[config.mk]
export PLATFORM = asap7
export DESIGN_NAME = spi_reg_bank
export DESIGN_NICKNAME = d
export VERILOG_FILES = /design/src/rtl/spi_reg_bank.sv
export SDC_FILE = /design/constraint.sdc
export NUM_CORES = 1
export LEC_CHECK = 0
export ABC_AREA = 1
export BUFFER_PORTS_ARGS = -buffer_cell BUFx2_ASAP7_75t_R
export CELL_PAD_IN_SITES_DETAIL_PLACEMENT = 0
export CELL_PAD_IN_SITES_GLOBAL_PLACEMENT = 1
export CORE_ASPECT_RATIO = 1.2
export CORE_MARGIN = 2.5
export CORE_UTILIZATION = 49
export CORNER = WC
export DETAILED_ROUTE_END_ITERATION = 6
export PLACE_DENSITY = 0.85
export SYNTH_ARGS = -nofsm -noshare
export SYNTH_HDL_FRONTEND = slang
export SYNTH_SLANG_ARGS = --single-unit
[constraint.sdc]
# times in ps, capacitances in fF
create_clock -name clk -period 455 [get_ports clk]
set_input_delay 0 -clock clk [delete_from_list [all_inputs] [get_ports clk]]
set_output_delay 0 -clock clk [all_outputs]
set_load 2 [all_outputs]
[src/rtl/spi_reg_bank.sv]
// spi_reg_bank: SPI mode-0 slave register bank with read-back, frame-length checking and write strobe.
module spi_reg_bank #(
  parameter int NUM_REGS = 5,
  parameter int DATA_W = 8,
  parameter int ADDR_W = 7,
  parameter int SYNC_STAGES = 2
) (
  input  logic clk,
  input  logic nrst,
  input  logic SCLK,
  input  logic nCS,
  input  logic MOSI,
  output logic MISO,
  output logic miso_oe,
  output logic [NUM_REGS*DATA_W-1:0] regs_out,
  output logic wr_strobe,
  output logic [ADDR_W-1:0] wr_addr,
  output logic frame_err
);
  localparam int FRAME_LEN = 1 + ADDR_W + DATA_W;
  localparam int CNT_W = $clog2(FRAME_LEN + 1);
  logic [SYNC_STAGES-1:0] sclk_sync, ncs_sync, mosi_sync;
  logic sclk_d, ncs_d;
  always_ff @(posedge clk or negedge nrst)
    if (!nrst) begin
      sclk_sync <= '0;
      mosi_sync <= '0;
      ncs_sync <= '1;
      sclk_d <= 1'b0;
      ncs_d <= 1'b1;
    end else begin
      sclk_sync <= {sclk_sync[SYNC_STAGES-2:0], SCLK};
      mosi_sync <= {mosi_sync[SYNC_STAGES-2:0], MOSI};
      ncs_sync <= {ncs_sync[SYNC_STAGES-2:0], nCS};
      sclk_d <= sclk_sync[SYNC_STAGES-1];
      ncs_d <= ncs_sync[SYNC_STAGES-1];
    end
  logic sclk_s, ncs_s, mosi_s, sclk_rise, sclk_fall, ncs_rise, ncs_fall;
  assign sclk_s = sclk_sync[SYNC_STAGES-1];
  assign ncs_s = ncs_sync[SYNC_STAGES-1];
  assign mosi_s = mosi_sync[SYNC_STAGES-1];
  assign sclk_rise = sclk_s & ~sclk_d;
  assign sclk_fall = ~sclk_s & sclk_d;
  assign ncs_rise = ncs_s & ~ncs_d;
  assign ncs_fall = ~ncs_s & ncs_d;
  assign miso_oe = ~ncs_s;
  logic [FRAME_LEN-1:0] shift;
  logic [CNT_W-1:0] cnt;
  logic ovf, cur_bit, full, frame_rw, in_range;
  logic [DATA_W-1:0] miso_sr, frame_data, rd_word;
  logic [ADDR_W-1:0] frame_addr, rd_addr;
  assign full = cnt == CNT_W'(FRAME_LEN);
  assign frame_rw = shift[FRAME_LEN-1];
  assign frame_addr = shift[DATA_W +: ADDR_W];
  assign frame_data = shift[DATA_W-1:0];
  assign in_range = {1'b0, frame_addr} < (ADDR_W+1)'(NUM_REGS);
  // address as it will stand once the bit now on MOSI is shifted in
  assign rd_addr = {shift[ADDR_W-2:0], mosi_s};
  always_comb begin
    rd_word = '0;
    for (int i = 0; i < NUM_REGS; i++)
      if (rd_addr == ADDR_W'(i)) rd_word = regs_out[i*DATA_W +: DATA_W];
  end
  always_ff @(posedge clk or negedge nrst)
    if (!nrst) begin
      regs_out <= '0;
      wr_strobe <= 1'b0;
      wr_addr <= '0;
      frame_err <= 1'b0;
      MISO <= 1'b0;
      cur_bit <= 1'b0;
      miso_sr <= '0;
      shift <= '0;
      cnt <= '0;
      ovf <= 1'b0;
    end else begin
      wr_strobe <= 1'b0;
      frame_err <= 1'b0;
      MISO <= ~ncs_s & cur_bit;
      if (ncs_fall) begin
        cnt <= '0;
        shift <= '0;
        ovf <= 1'b0;
        miso_sr <= '0;
        cur_bit <= 1'b0;
      end else if (ncs_rise) begin
        cnt <= '0;
        miso_sr <= '0;
        cur_bit <= 1'b0;
        if (full && !ovf && frame_rw && in_range) begin
          for (int i = 0; i < NUM_REGS; i++)
            if (frame_addr == ADDR_W'(i)) regs_out[i*DATA_W +: DATA_W] <= frame_data;
          wr_strobe <= 1'b1;
          wr_addr <= frame_addr;
        end else if (cnt != '0 && !(full && !ovf && !frame_rw)) frame_err <= 1'b1;
      end else if (!ncs_s) begin
        if (sclk_rise) begin
          if (full) ovf <= 1'b1;
          else begin
            shift <= {shift[FRAME_LEN-2:0], mosi_s};
            cnt <= cnt + 1'b1;
          end
          if (cnt == CNT_W'(ADDR_W)) miso_sr <= shift[ADDR_W-1] ? '0 : rd_word;
        end else if (sclk_fall) begin
          cur_bit <= miso_sr[DATA_W-1];
          miso_sr <= miso_sr << 1;
        end
      end
    end
endmodule

### After elaboration in Yosys (flattened, before gate mapping)

Index checks and enable logic that the tools add are counted.
Widths: inputs -> output; s select.

* bits in registers: 89

* bitwise operators: 10
* muxes and demuxes: 39
* magnitude comparators: 1
* equal/unequal tests: 17
* reductions and logical operators: 27
* $add $sub $neg: 1

Operators with widths (count)
* $mux 8: 12
* $mux 16: 5
* $eq 7x2->1 const B: 4
* $reduce_and 4->1: 7
* $mux 5: 5
* $mux 1: 17
* $eq 7x1->1 const B: 2
* $eq 7x3->1 const B: 2
* $logic_not 7->1: 2
* $reduce_and 3->1: 4
* $lt 7x3->1 const B: 1
* $ne 3x1->1 const B: 2
* $reduce_bool 3->1: 2
* $add 5x1->5 const B: 1
* $and 1x1->1: 5
* $eq 5x3->1 const B: 1
* $eq 5x5->1 const B: 1
* $logic_and 1x1->1: 5
* $not 1->1: 5
* $reduce_bool 5->1: 1
* $ne 2x1->1 const B: 2
* $ne 4x1->1 const B: 1
* $reduce_bool 2->1: 2
* $reduce_bool 4->1: 1
* other kinds (3): 5

### Depth between registers and ports, before layout

Gate-level depths: netlist (run 1).

* depth in word-level cells: 12
* depth in mapped cells: 10
* depth with buffers taken out: 9

### Worst setup path before layout (run 1)

Ideal clock, no wire load.

* kind: register to register
* start: reg shift[9]
* end: reg regs_out[38]
* cell stages (with the launch flop): 11
* library setup time: 38.5 ps
* slack: 24.9 ps
* arrival: 391.6 ps
* path buffers: 2
* cell sequence: DFFASRHQNx1 -> AND2x4 -> NOR2x2 -> INVx3 -> NAND2x2 -> NOR2x2 -> AND3x1 -> BUFx6f -> BUFx12f -> NAND2x2 -> OAI21x1

* word-level cells in the longest chain between the ends: 3
* elaborated cells between the ends (all ways): 4

Ends and longest elaborated chain
* start, declared: RTL line 47 `logic [FRAME_LEN-1:0] shift;`
* start signal, assigned: RTL line 100 `shift <= {shift[FRAME_LEN-2:0], mosi_s};`
* $lt 7x3->1: RTL line 56 `assign in_range = {1'b0, frame_addr} < (ADDR_W+1)'(NUM_REGS);`
* $logic_and 1x1->1: RTL line 90 `if (full && !ovf && frame_rw && in_range) begin`
* $reduce_and 4->1 (no source line) *
* end signal, assigned by index: RTL line 92 `if (frame_addr == ADDR_W'(i)) regs_out[i*DATA_W +: DATA_W] <= frame_data;`
* end, declared: RTL line 15 `output logic [NUM_REGS*DATA_W-1:0] regs_out,`

Mark *: on every way between the ends. The rest lies on a longest branch, timed or not.
A chain may end at the register's enable or synchronous reset.

### Worst setup path in the final report (run 1)

* start: reg shift[1]
* end: reg miso_sr[3]

* word-level cells in the longest chain between the ends: 12
* elaborated cells between the ends (all ways): 16

Ends and longest elaborated chain
* $logic_not 7->1: RTL line 62 `if (rd_addr == ADDR_W'(i)) rd_word = regs_out[i*DATA_W +: DATA_W];`
* $mux 8 (4 in a row): RTL line 62
* $mux 8 *: RTL line 62
* $mux 8 * (2 in a row): RTL line 103 `if (cnt == CNT_W'(ADDR_W)) miso_sr <= shift[ADDR_W-1] ? '0 : rd_word;`
* $mux 8 *: RTL line 97 `if (sclk_rise) begin`
* $mux 8 *: RTL line 96 `end else if (!ncs_s) begin`
* $mux 8 *: RTL line 86 `end else if (ncs_rise) begin`
* $mux 8 *: RTL line 80 `if (ncs_fall) begin`
* end signal, assigned: RTL line 103
* end signal, assigned: RTL line 106 `miso_sr <= miso_sr << 1;`
* end, declared: RTL line 50 `logic [DATA_W-1:0] miso_sr, frame_data, rd_word;`

Mark *: on every way between the ends. The rest lies on a longest branch, timed or not. The select of a mux whose other input is x is not followed.

==> results by group, run 1 <==
Outcome
  – Status: completed

Synth
  – Area leader, netlist: DFFASRHQNx1
  – Most frequent cells after synthesis: DFFASRHQNx1 (89), INVx1 (77), OAI21x1 (72)
  – Seq/Total Area, Yosys: 44.1%
  – Top cell type's share of synthesized area: 44.1%
  – Largest cells by area after synthesis: DFFASRHQNx1 (44%), OAI21x1 (11%), NAND3x1 (6.5%)
  – Synth warn: 1
  – Cell variety after synth: 38
  – Most frequent cell after synthesis: DFFASRHQNx1
  – Synth Area per Inst: 0.147 um^2
  – Yosys reg bits: 89
  – Fraction of registers with async set/reset: 100%
  – Synth Instances: 519
  – Top FF cell, synth: DFFASRHQNx1
  – Cell Area, Synth: 76.5 um^2

Timing
  – Least-Margin Pin Slew: 164 ps
  – Setup ws final: 22.2 ps
  – Worst rel slew slack: 48.8%
  – Fin Clk Skew: 6.55 ps
  – Period utilisation layout: 95.1%
  – RSZ-0062 raised after global routing: no
  – Max Clock Freq: 2.31 GHz
  – Final min period: 433 ps
  – Hold Fails Final Rpt: 0
  – Final setup vio count: 0
  – Pins Over Slew Limit: 0

Layout
  – Number of diodes: 0
  – Multi-input combinational cell area: 33.9 um^2
  – Finished Core Util: 59.1%
  – Final #Nets: 685
  – Share of cells above drive strength 1: 29.3%
  – FF/Latch Area: 33.7 um^2
  – Fillers: 811
  – Area Overhead vs Synth: 15.9%

Die
  – Die area: 307 um^2
  – Starting Density: 51.0%
  – Die Y: 18.7 um
  – Die W: 16.4 um
  – Core Region: 150 um^2
  – Std cell rows: 49
  – IO Count: 56

Pwr
  – Power per cell area: 2750 mW/mm^2
  – Clock power frac: 43.9%
  – Combinational share of power: 13.1%
  – Leak: 978 nW
  – Register share of total power: 43.0%
  – Net Sw Frac: 35.0%
  – Total net switching power: 0.0000853 W
  – Max IR drop VDD: 1.24 mV
  – Cell Int Power: 0.000158 W

Drt
  – Initial DRC Count: 114
  – DR pass1 iterations: 4
  – Routed wire length: 1560 um
  – Avg Vias per Cell: 6.28
  – DRC Markers: 0
  – DR WL/cell: 1.99 um
  – Antenna Nets Post-Route: 0
  – Via count: 4920

Setup path
  – Reg2reg end: miso_sr[3]
  – Endpoint class of the critical path: flop
  – CP required: 545 ps
  – Critical path class: flop to flop
  – R2R Setup Slk: 22 ps
  – Crit path launch type: flop
  – Reg2Reg Depth: 7
  – Worst r2r src: shift[1]
  – CP Max Fanout: 8
  – Worst EP arrival: 523 ps

Global route
  – Gr ovfl total: 0
  – GR Util All Layers: 6.27%
  – Largest net degree at the start of global routing: 55
  – Vias in the first global route: 4699
  – First-pass GRT wire length: 2430 um

Clock tree
  – H-Tree Level Count: 3
  – Max Root-Sink Buffers: 2
  – Cts bufs inserted: 9
  – CTS Root Cell: BUFx4
  – CTS tree: done
  – Worst-path clk slew: 41 ps
  – Clock tree sinks: 89
  – Worst-skew pair later-pin latency: 95 ps

Placement
  – Hpwl dp: 1200 um
  – Gpl congestion: 0.573
  – Dpl ws: -3.53 ps
  – # port buffers: 55

Job
  – Max cap viols: 0

Worst hold path
  – Hold crit path type: primary input to async pin
how the worst max path moves through the flow:
stage / startpoint / end / slack, ps / cells after the start
2_1_floorplan: shift[9] / regs_out[38] / 25 / 10
3_3_place_gp: cnt[0] / regs_out[23] / 9 / 8
3_5_place_dp: cnt[0] / regs_out[21] / -4 / 8
4_1_cts: cnt[0] / regs_out[9] / 5 / 7
5_1_grt: shift[1] / miso_sr[2] / 2 / 7
6_report: shift[1] / miso_sr[3] / 22 / 7
power by group through the flow:
stage / Combinational, W / Clock, W / Sequential [W]
2_1_floorplan: 0.0000232 / 0 / 0.000108
3_3_place_gp: 0.0000286 / 0 / 0.000108
3_5_place_dp: 0.0000288 / 0 / 0.000108
4_1_cts: 0.0000310 / 0.000109 / 0.000105
5_1_grt: 0.0000339 / 0.000115 / 0.000105
6_report: 0.0000320 / 0.000107 / 0.000105
kinds of logic (layout without fill, tap and decap cells):
| family | count (synthesis) | count (layout) | share of synthesized area, % |
|---|---|---|---|
| DFF | 89 | 89 | 44.1 |
| buffers and inverters | 134 | 212 | 11.6 |
| AOI/OAI and AO/OA | 115 | 115 | 17.2 |
| and+or+nand+nor | 178 | 178 | 26.7 |
| other | 1 | 89 | 0.0572 |
| xor gates and xnor gates | 2 | 2 | 0.419 |
state kept, by name (all words and copies together), names as in the netlist:
signal     cells
regs_out      40
shift         16
miso_sr        8
wr_addr        7
cnt            5
mosi_sync      2
ncs_sync       2
sclk_sync      2
MISO           1
cur_bit        1
frame_err      1
ncs_d          1
ovf            1
sclk_d         1
wr_strobe      1
worst max-delay path, cell delays in order, from the launching register on:
cell and delay (ps):
DFFASRHQNx1 129, NAND2x1 66, NOR2x1 84, NAND3x1 52, AND2x2 40, NAND2x1 15, AOI21x1 21, OAI21x1 17
final cells by class:
cell class | instances | share of cell area [%]
multi-input combinational | 295 | 38.2
sequential | 89 | 38.1
timing repair buffer | 99 | 8.85
inverter | 97 | 5.41
tie | 89 | 4.39
tap | 98 | 3.22
clock buffer | 12 | 1.55
clock inverter | 4 | 0.345
metal layers:
metal / vias up / wire, um / GRT usage (%)
M7: - / 0 / 0
M6: 0 / 0 / 0
M5: 0 / 46 / 1.84
M4: 53 / 108 / 1.48
M3: 237 / 889 / 14.6
M2: 2770 / 512 / 12.1
M1: 1860 / - / -
stage by stage:
stage / setup TNS (ps) / std cells / power (W) / instance area, um^2 / hold slack [ps]
after floorplan: 0 / 607 / 0.000131 / 80.4 / -42.8
after global placement: 0 / 741 / 0.000137 / 84.7 / 6.90
after detailed placement: -16.5 / 741 / 0.000137 / 84.7 / 6.98
after CTS: 0 / 777 / 0.000245 / 88.1 / 0.427
after global routing: 0 / 783 / 0.000254 / 88.7 / 1.87
final: 0 / 783 / 0.000244 / 88.7 / 2.98
timing repair:
item	4_1_cts	5_1_grt
hold buffers	17	2
endpoints found under the setup margin	12	23
endpoints found under the hold margin	57	2
setup buffers	3	4
pin swaps	1	1
placed cells by master, fill, tap and decap left out, drive strengths merged:
cell / Yosys / final
BUF: 37 / 111
AOI21: 8 / 8
AND4: 3 / 3
NAND3: 33 / 33
INV: 97 / 101
OA211: 1 / 1
AND3: 12 / 12
AO21: 7 / 7
OAI21: 72 / 72
AND2: 15 / 15
TIEHI: 1 / 89
OR2: 2 / 2
NOR3: 1 / 1
XOR2: 1 / 1
DFFASRHQN: 89 / 89
AO32: 17 / 17
OR3: 2 / 2
OA21: 9 / 9
NAND2: 60 / 60
NOR2: 50 / 50
AOI22: 1 / 1
XNOR2: 1 / 1
No activity file was read; power rests on OpenSTA's default activity.
==> run 2: changes to the inputs <==
- CORE_ASPECT_RATIO: 1.2 -> 0.7
- GPL_TIMING_DRIVEN: unset -> 0
==> results by group, run 2 (synthesis results as in run 1) <==
Outcome
  – Status: completed

Drt
  – DRC Markers: 0
  – Via count: 5092
  – Routed wire length: 1610 um
  – Antenna Nets Post-Route: 0
  – Initial DRC Count: 126
  – DR pass1 iterations: 4
  – Avg Vias per Cell: 6.53
  – DR WL/cell: 2.07 um

Pwr
  – Net Sw Frac: 35.1%
  – Combinational share of power: 14.2%
  – Cell Int Power: 0.000160 W
  – Power per cell area: 2720 mW/mm^2
  – Register share of total power: 42.2%
  – Overall power: 0.000248 W
  – Leak: 1090 nW
  – Total net switching power: 0.0000868 W
  – Max IR drop VDD: 1.47 mV
  – Clock power frac: 43.5%

Job
  – Max cap viols: 0

Timing
  – Hold Slack: 3.79 ps
  – Final setup vio count: 0
  – Hold Fails Final Rpt: 0
  – Pins Over Slew Limit: 0
  – Max Clock Freq: 2.25 GHz
  – Fin Clk Skew: 6.20 ps
  – Period utilisation layout: 97.5%
  – Least-Margin Pin Slew: 199 ps
  – RSZ-0062 raised after global routing: no
  – Final min period: 444 ps
  – Worst rel slew slack: 37.8%

Placement
  – Hpwl dp: 1260 um
  – Gpl congestion: 0.560
  – # port buffers: 55

Clock tree
  – Cts bufs inserted: 9
  – Max Root-Sink Buffers: 2
  – Clock tree sinks: 89
  – H-Tree Level Count: 3
  – Worst-path clk slew: 41 ps
  – CTS tree: done
  – CTS Root Cell: BUFx4
  – Worst-skew pair later-pin latency: 96 ps

Global route
  – Vias in the first global route: 4643
  – Largest net degree at the start of global routing: 41
  – Gr ovfl total: 0
  – First-pass GRT wire length: 2530 um
  – GR Util All Layers: 6.46%

Die
  – Die area: 308 um^2
  – Std cell rows: 37
  – Die Y: 15.5 um
  – IO Count: 56
  – Core Region: 148 um^2
  – Die W: 19.9 um
  – Starting Density: 51.6%

Setup path
  – CP Max Fanout: 10
  – Crit path launch type: flop
  – Worst EP arrival: 535 ps
  – Critical path class: flop to flop
  – Endpoint class of the critical path: flop
  – CP required: 546 ps

Worst hold path
  – Hold crit path type: primary input to async pin

Layout
  – Share of cells above drive strength 1: 31.9%
  – Most frequent cells in the layout: BUFx2 (99), DFFASRHQNx1 (89), TIEHIx1 (89), INVx1 (77), OAI21x1 (72)
  – Number of flip-flops in the largest register: 40
  – Commonest non-fill, non-tap cell in the layout: BUFx2
  – Biggest registers after layout: regs_out (40), shift (16), miso_sr (8)
  – Number of diodes: 0
  – Reg with most FFs: regs_out
  – Fillers: 812
  – Area Overhead vs Synth: 19.1%
  – Final #Nets: 706
[run 2: worst max-delay path: stages, from the launching register on]
cell         delay (ps)
DFFASRHQNx1         138
NAND2x2              53
NOR2x2               39
NAND2x2              56
BUFx6f               49
OAI21x1              21
NOR2x1               22
NAND2x1              17
AOI21x1              23
OAI21x1              17
[run 2: stage by stage]
| stage | instances | setup WS (ps) | area (um^2) | setup TNS (ps) | util (%) |
|---|---|---|---|---|---|
| after detailed placement | 738 | -6.24 | 87.2 | -73.8 | 58.8 |
| after CTS | 776 | 0.475 | 90.5 | 0 | 61.0 |
| after global placement | 736 | -4.70 | 86.5 | -37.0 | 58.3 |
| after floorplan | 607 | 24.9 | 80.4 | 0 | - |
| after global routing | 780 | 0.628 | 91.1 | 0 | 61.4 |
| final | 780 | 11.5 | 91.1 | 0 | 61.4 |
[run 2: cell type report]
cell class / count / area, um^2 / area share (%)
timing repair buffer: 83 / 6.74 / 7.39
multi-input combinational: 295 / 34.0 / 37.3
clock buffer: 12 / 1.37 / 1.50
buffer: 37 / 4.10 / 4.50
tie: 89 / 3.89 / 4.27
inverter: 97 / 4.80 / 5.26
tap: 74 / 2.16 / 2.37
sequential: 89 / 33.7 / 37.0
clock inverter: 4 / 0.306 / 0.336
[run 2: worst paths after layout]
| check | start | end | slack, ps | cells after the start |
|---|---|---|---|---|
| min reg2reg | ncs_sync[0] | ncs_sync[1] | 63 | 1 |
| min in group clk | MOSI | mosi_sync[0] | 30 | 6 |
| max reg2reg | shift[3] | miso_sr[7] | 11 | 9 |
| max | shift[3] | miso_sr[7] | 11 | 9 |
| max in group asynchronous | nrst | regs_out[38] | 263 | 6 |
| min | nrst | wr_addr[5] | 4 | 4 |
[run 2: metal layers]
metal	wire (um)	global-route usage [%]	vias to the layer above
M7	0	0	-
M6	0	0	0
M5	30	1.28	0
M4	169	2.50	35
M3	740	11.8	287
M2	671	16.1	2868
M1	-	-	1902
[run 2: repair_timing]
action	4_1_cts	5_1_grt
hold buffers	18	0
endpoints found under the hold margin	52	0
endpoints found under the setup margin	20	11
pin swaps	0	1
gates resized for setup	0	4
setup buffers	4	4
[run 2: power by group through the flow]
stage	logic [W]	registers [W]	clock network [W]
finish	0.0000353	0.000105	0.000108
global placement	0.0000300	0.000108	0
CTS	0.0000342	0.000105	0.000109
floorplan	0.0000232	0.000108	0
global route	0.0000374	0.000105	0.000115
detailed placement	0.0000317	0.000108	0
==> run 3: changes to the inputs <==
- CORE_UTILIZATION: 49 -> 44
- PLACE_DENSITY: 0.85 -> 0.81
- clock period: 455 -> 360 ps (I/O delays scaled with it)
==> results by group, run 3 (synthesis results as in run 1) <==
Layout
  – Multi-input combinational cell area: 36.1 um^2
  – Reg with most FFs: regs_out
  – Finished Core Util: 57.6%
  – Commonest non-fill, non-tap cell in the layout: BUFx2
  – Biggest registers after layout: regs_out (40), shift (16), miso_sr (8)
  – Cell Count, Final, Fillers Out: 820
  – Fillers: 891
  – Final #Nets: 740
  – FF/Latch Area: 33.7 um^2
  – Number of flip-flops in the largest register: 40
  – Area Overhead vs Synth: 27.9%
  – Share of cells above drive strength 1: 38.0%
  – Number of diodes: 0
  – Most frequent cells in the layout: BUFx2 (102), DFFASRHQNx1 (89), TIEHIx1 (89), INVx1 (76), OAI21x1 (72)

Timing
  – Least-Margin Pin Slew: 202 ps
  – Final min period: 407 ps
  – Pins Over Slew Limit: 0
  – Hold Fails Final Rpt: 0
  – Setup ws final: -47.3 ps
  – Max Clock Freq: 2.46 GHz
  – Worst rel slew slack: 36.8%
  – RSZ-0062 raised after global routing: yes
  – Final setup vio count: 73
  – Fin Clk Skew: 7.04 ps
  – Period utilisation layout: 113%

Setup path
  – Max stage delay on crit path: 104 ps
  – Most common cell on crit path: NOR2x2
  – CP Max Fanout: 5
  – Worst r2r src: cnt[2]
  – Reg2reg end: regs_out[35]
  – Cell Chain, Critical Path: NAND2x1 > NOR2x2 > NAND3x1 > NOR2x2 > AND3x1 > BUFx6f > BUFx12f > OAI21x1
  – Endpoint class of the critical path: flop
  – Crit path launch type: flop
  – Critical path class: flop to flop
  – R2R Setup Slk: -47 ps
  – CP required: 425 ps
  – Worst EP arrival: 472 ps
  – Reg2Reg Depth: 8
  – CP delay by family, top: simple AND/OR/NAND/NOR gates
  – Slowest stage cell, crit path: DFFASRHQNx1
  – Critical path buffers and inverters: 2

Drt
  – DR pass1 iterations: 4
  – Antenna Nets Post-Route: 0
  – Via count: 5339
  – DRC Markers: 0
  – Routed wire length: 1740 um
  – Initial DRC Count: 114
  – DR WL/cell: 2.12 um
  – Avg Vias per Cell: 6.51

Die
  – Starting Density: 45.1%
  – Die area: 333 um^2
  – Core Region: 170 um^2
  – Std cell rows: 40
  – Die W: 20.8 um
  – IO Count: 56
  – Die Y: 16.0 um

Global route
  – First-pass GRT wire length: 2690 um
  – Largest net degree at the start of global routing: 39
  – Vias in the first global route: 4807
  – Gr ovfl total: 0
  – GR Util All Layers: 6.36%

Outcome
  – Failing checks: setup timing
  – Status: finished with violations

Job
  – Max cap viols: 0

Pwr
  – Overall power: 0.000329 W
  – Power per cell area: 3370 mW/mm^2
  – Leak: 1240 nW
  – Max IR drop VDD: 2.26 mV

Clock tree
  – Max Root-Sink Buffers: 2
  – Clock tree sinks: 89
  – Cts bufs inserted: 9
  – CTS Root Cell: BUFx4
  – Worst-skew pair later-pin latency: 96 ps
  – Worst-path clk slew: 42 ps
  – CTS tree: done
  – H-Tree Level Count: 3

Placement
  – Gpl congestion: 0.554
  – Hpwl dp: 1280 um
  – Dpl ws: -101 ps
  – Placed cells: 744
  – # port buffers: 55

Worst hold path
  – Hold crit path type: primary input to async pin
==> run 3: worst max-delay path by stage <==
stage	from	slack, ps	to	depth (start not counted)
2_1_floorplan	shift[9]	-70	regs_out[11]	9
3_3_place_gp	shift[9]	-97	regs_out[11]	9
3_5_place_dp	shift[9]	-101	regs_out[9]	9
4_1_cts	cnt[3]	-47	regs_out[14]	8
5_1_grt	cnt[1]	-59	regs_out[35]	8
6_report	cnt[2]	-47	regs_out[35]	8
==> run 3: repair_timing <==
| action | 4_1_cts | 5_1_grt |
|---|---|---|
| setup endpoints to repair | 78 | 77 |
| pin swaps | 36 | 27 |
| setup buffers | 50 | 6 |
| cloned | 4 | 1 |
| hold buffers | 20 | 0 |
| gates resized for setup | 44 | 25 |
| endpoints found under the hold margin | 54 | 0 |
==> run 3: through the flow <==
stage,cell area (um^2),hold WS [ps],setup TNS [ps]
floorplan,81.3,-42.8,-3146
global placement,87.7,6.73,-5034
detailed placement,88.3,7.18,-5224
CTS,96.5,19.0,-2241
global route,97.8,14.8,-3261
finish,97.8,20.3,-2424
==> run 3: cell type report <==
cell class              instances  share of cell area [%]
plain buffers                  18                    2.68
clock buffers                  13                    1.61
clock inverters                 3                   0.253
inverters                      97                    4.99
multi-input cells             295                    36.9
flip-flops and latches         89                    34.5
well taps                      80                    2.38
tie cells                      89                    3.98
repair buffers                136                    12.7
==> run 3: per-layer routing <==
layer  routed length, um  vias to the layer above  track usage, %
M6                     0                        0               0
M4                   242                       27            3.67
M1                     -                     1962               -
M2                   690                     3017            15.4
M7                     0                        -               0
M3                   778                      333            11.2
M5                    29                        0            1.06
==> run 3: report_power, final <==
part	leakage, nW	internal, W	switching [W]
Clock	31.5	0.0000659	0.0000778
Sequential	165	0.000130	0.00000140
Combinational	1040	0.0000203	0.0000322
Total	1240	0.000217	0.000111
==> run 3: worst register-to-register path, stage by stage, from the launching register on <==
cell and delay [ps]:
DFFASRHQNx1 104, NAND2x1 39, NOR2x2 34, NAND3x1 37, NOR2x2 38, AND3x1 37
BUFx6f 35, BUFx12f 33, OAI21x1 19
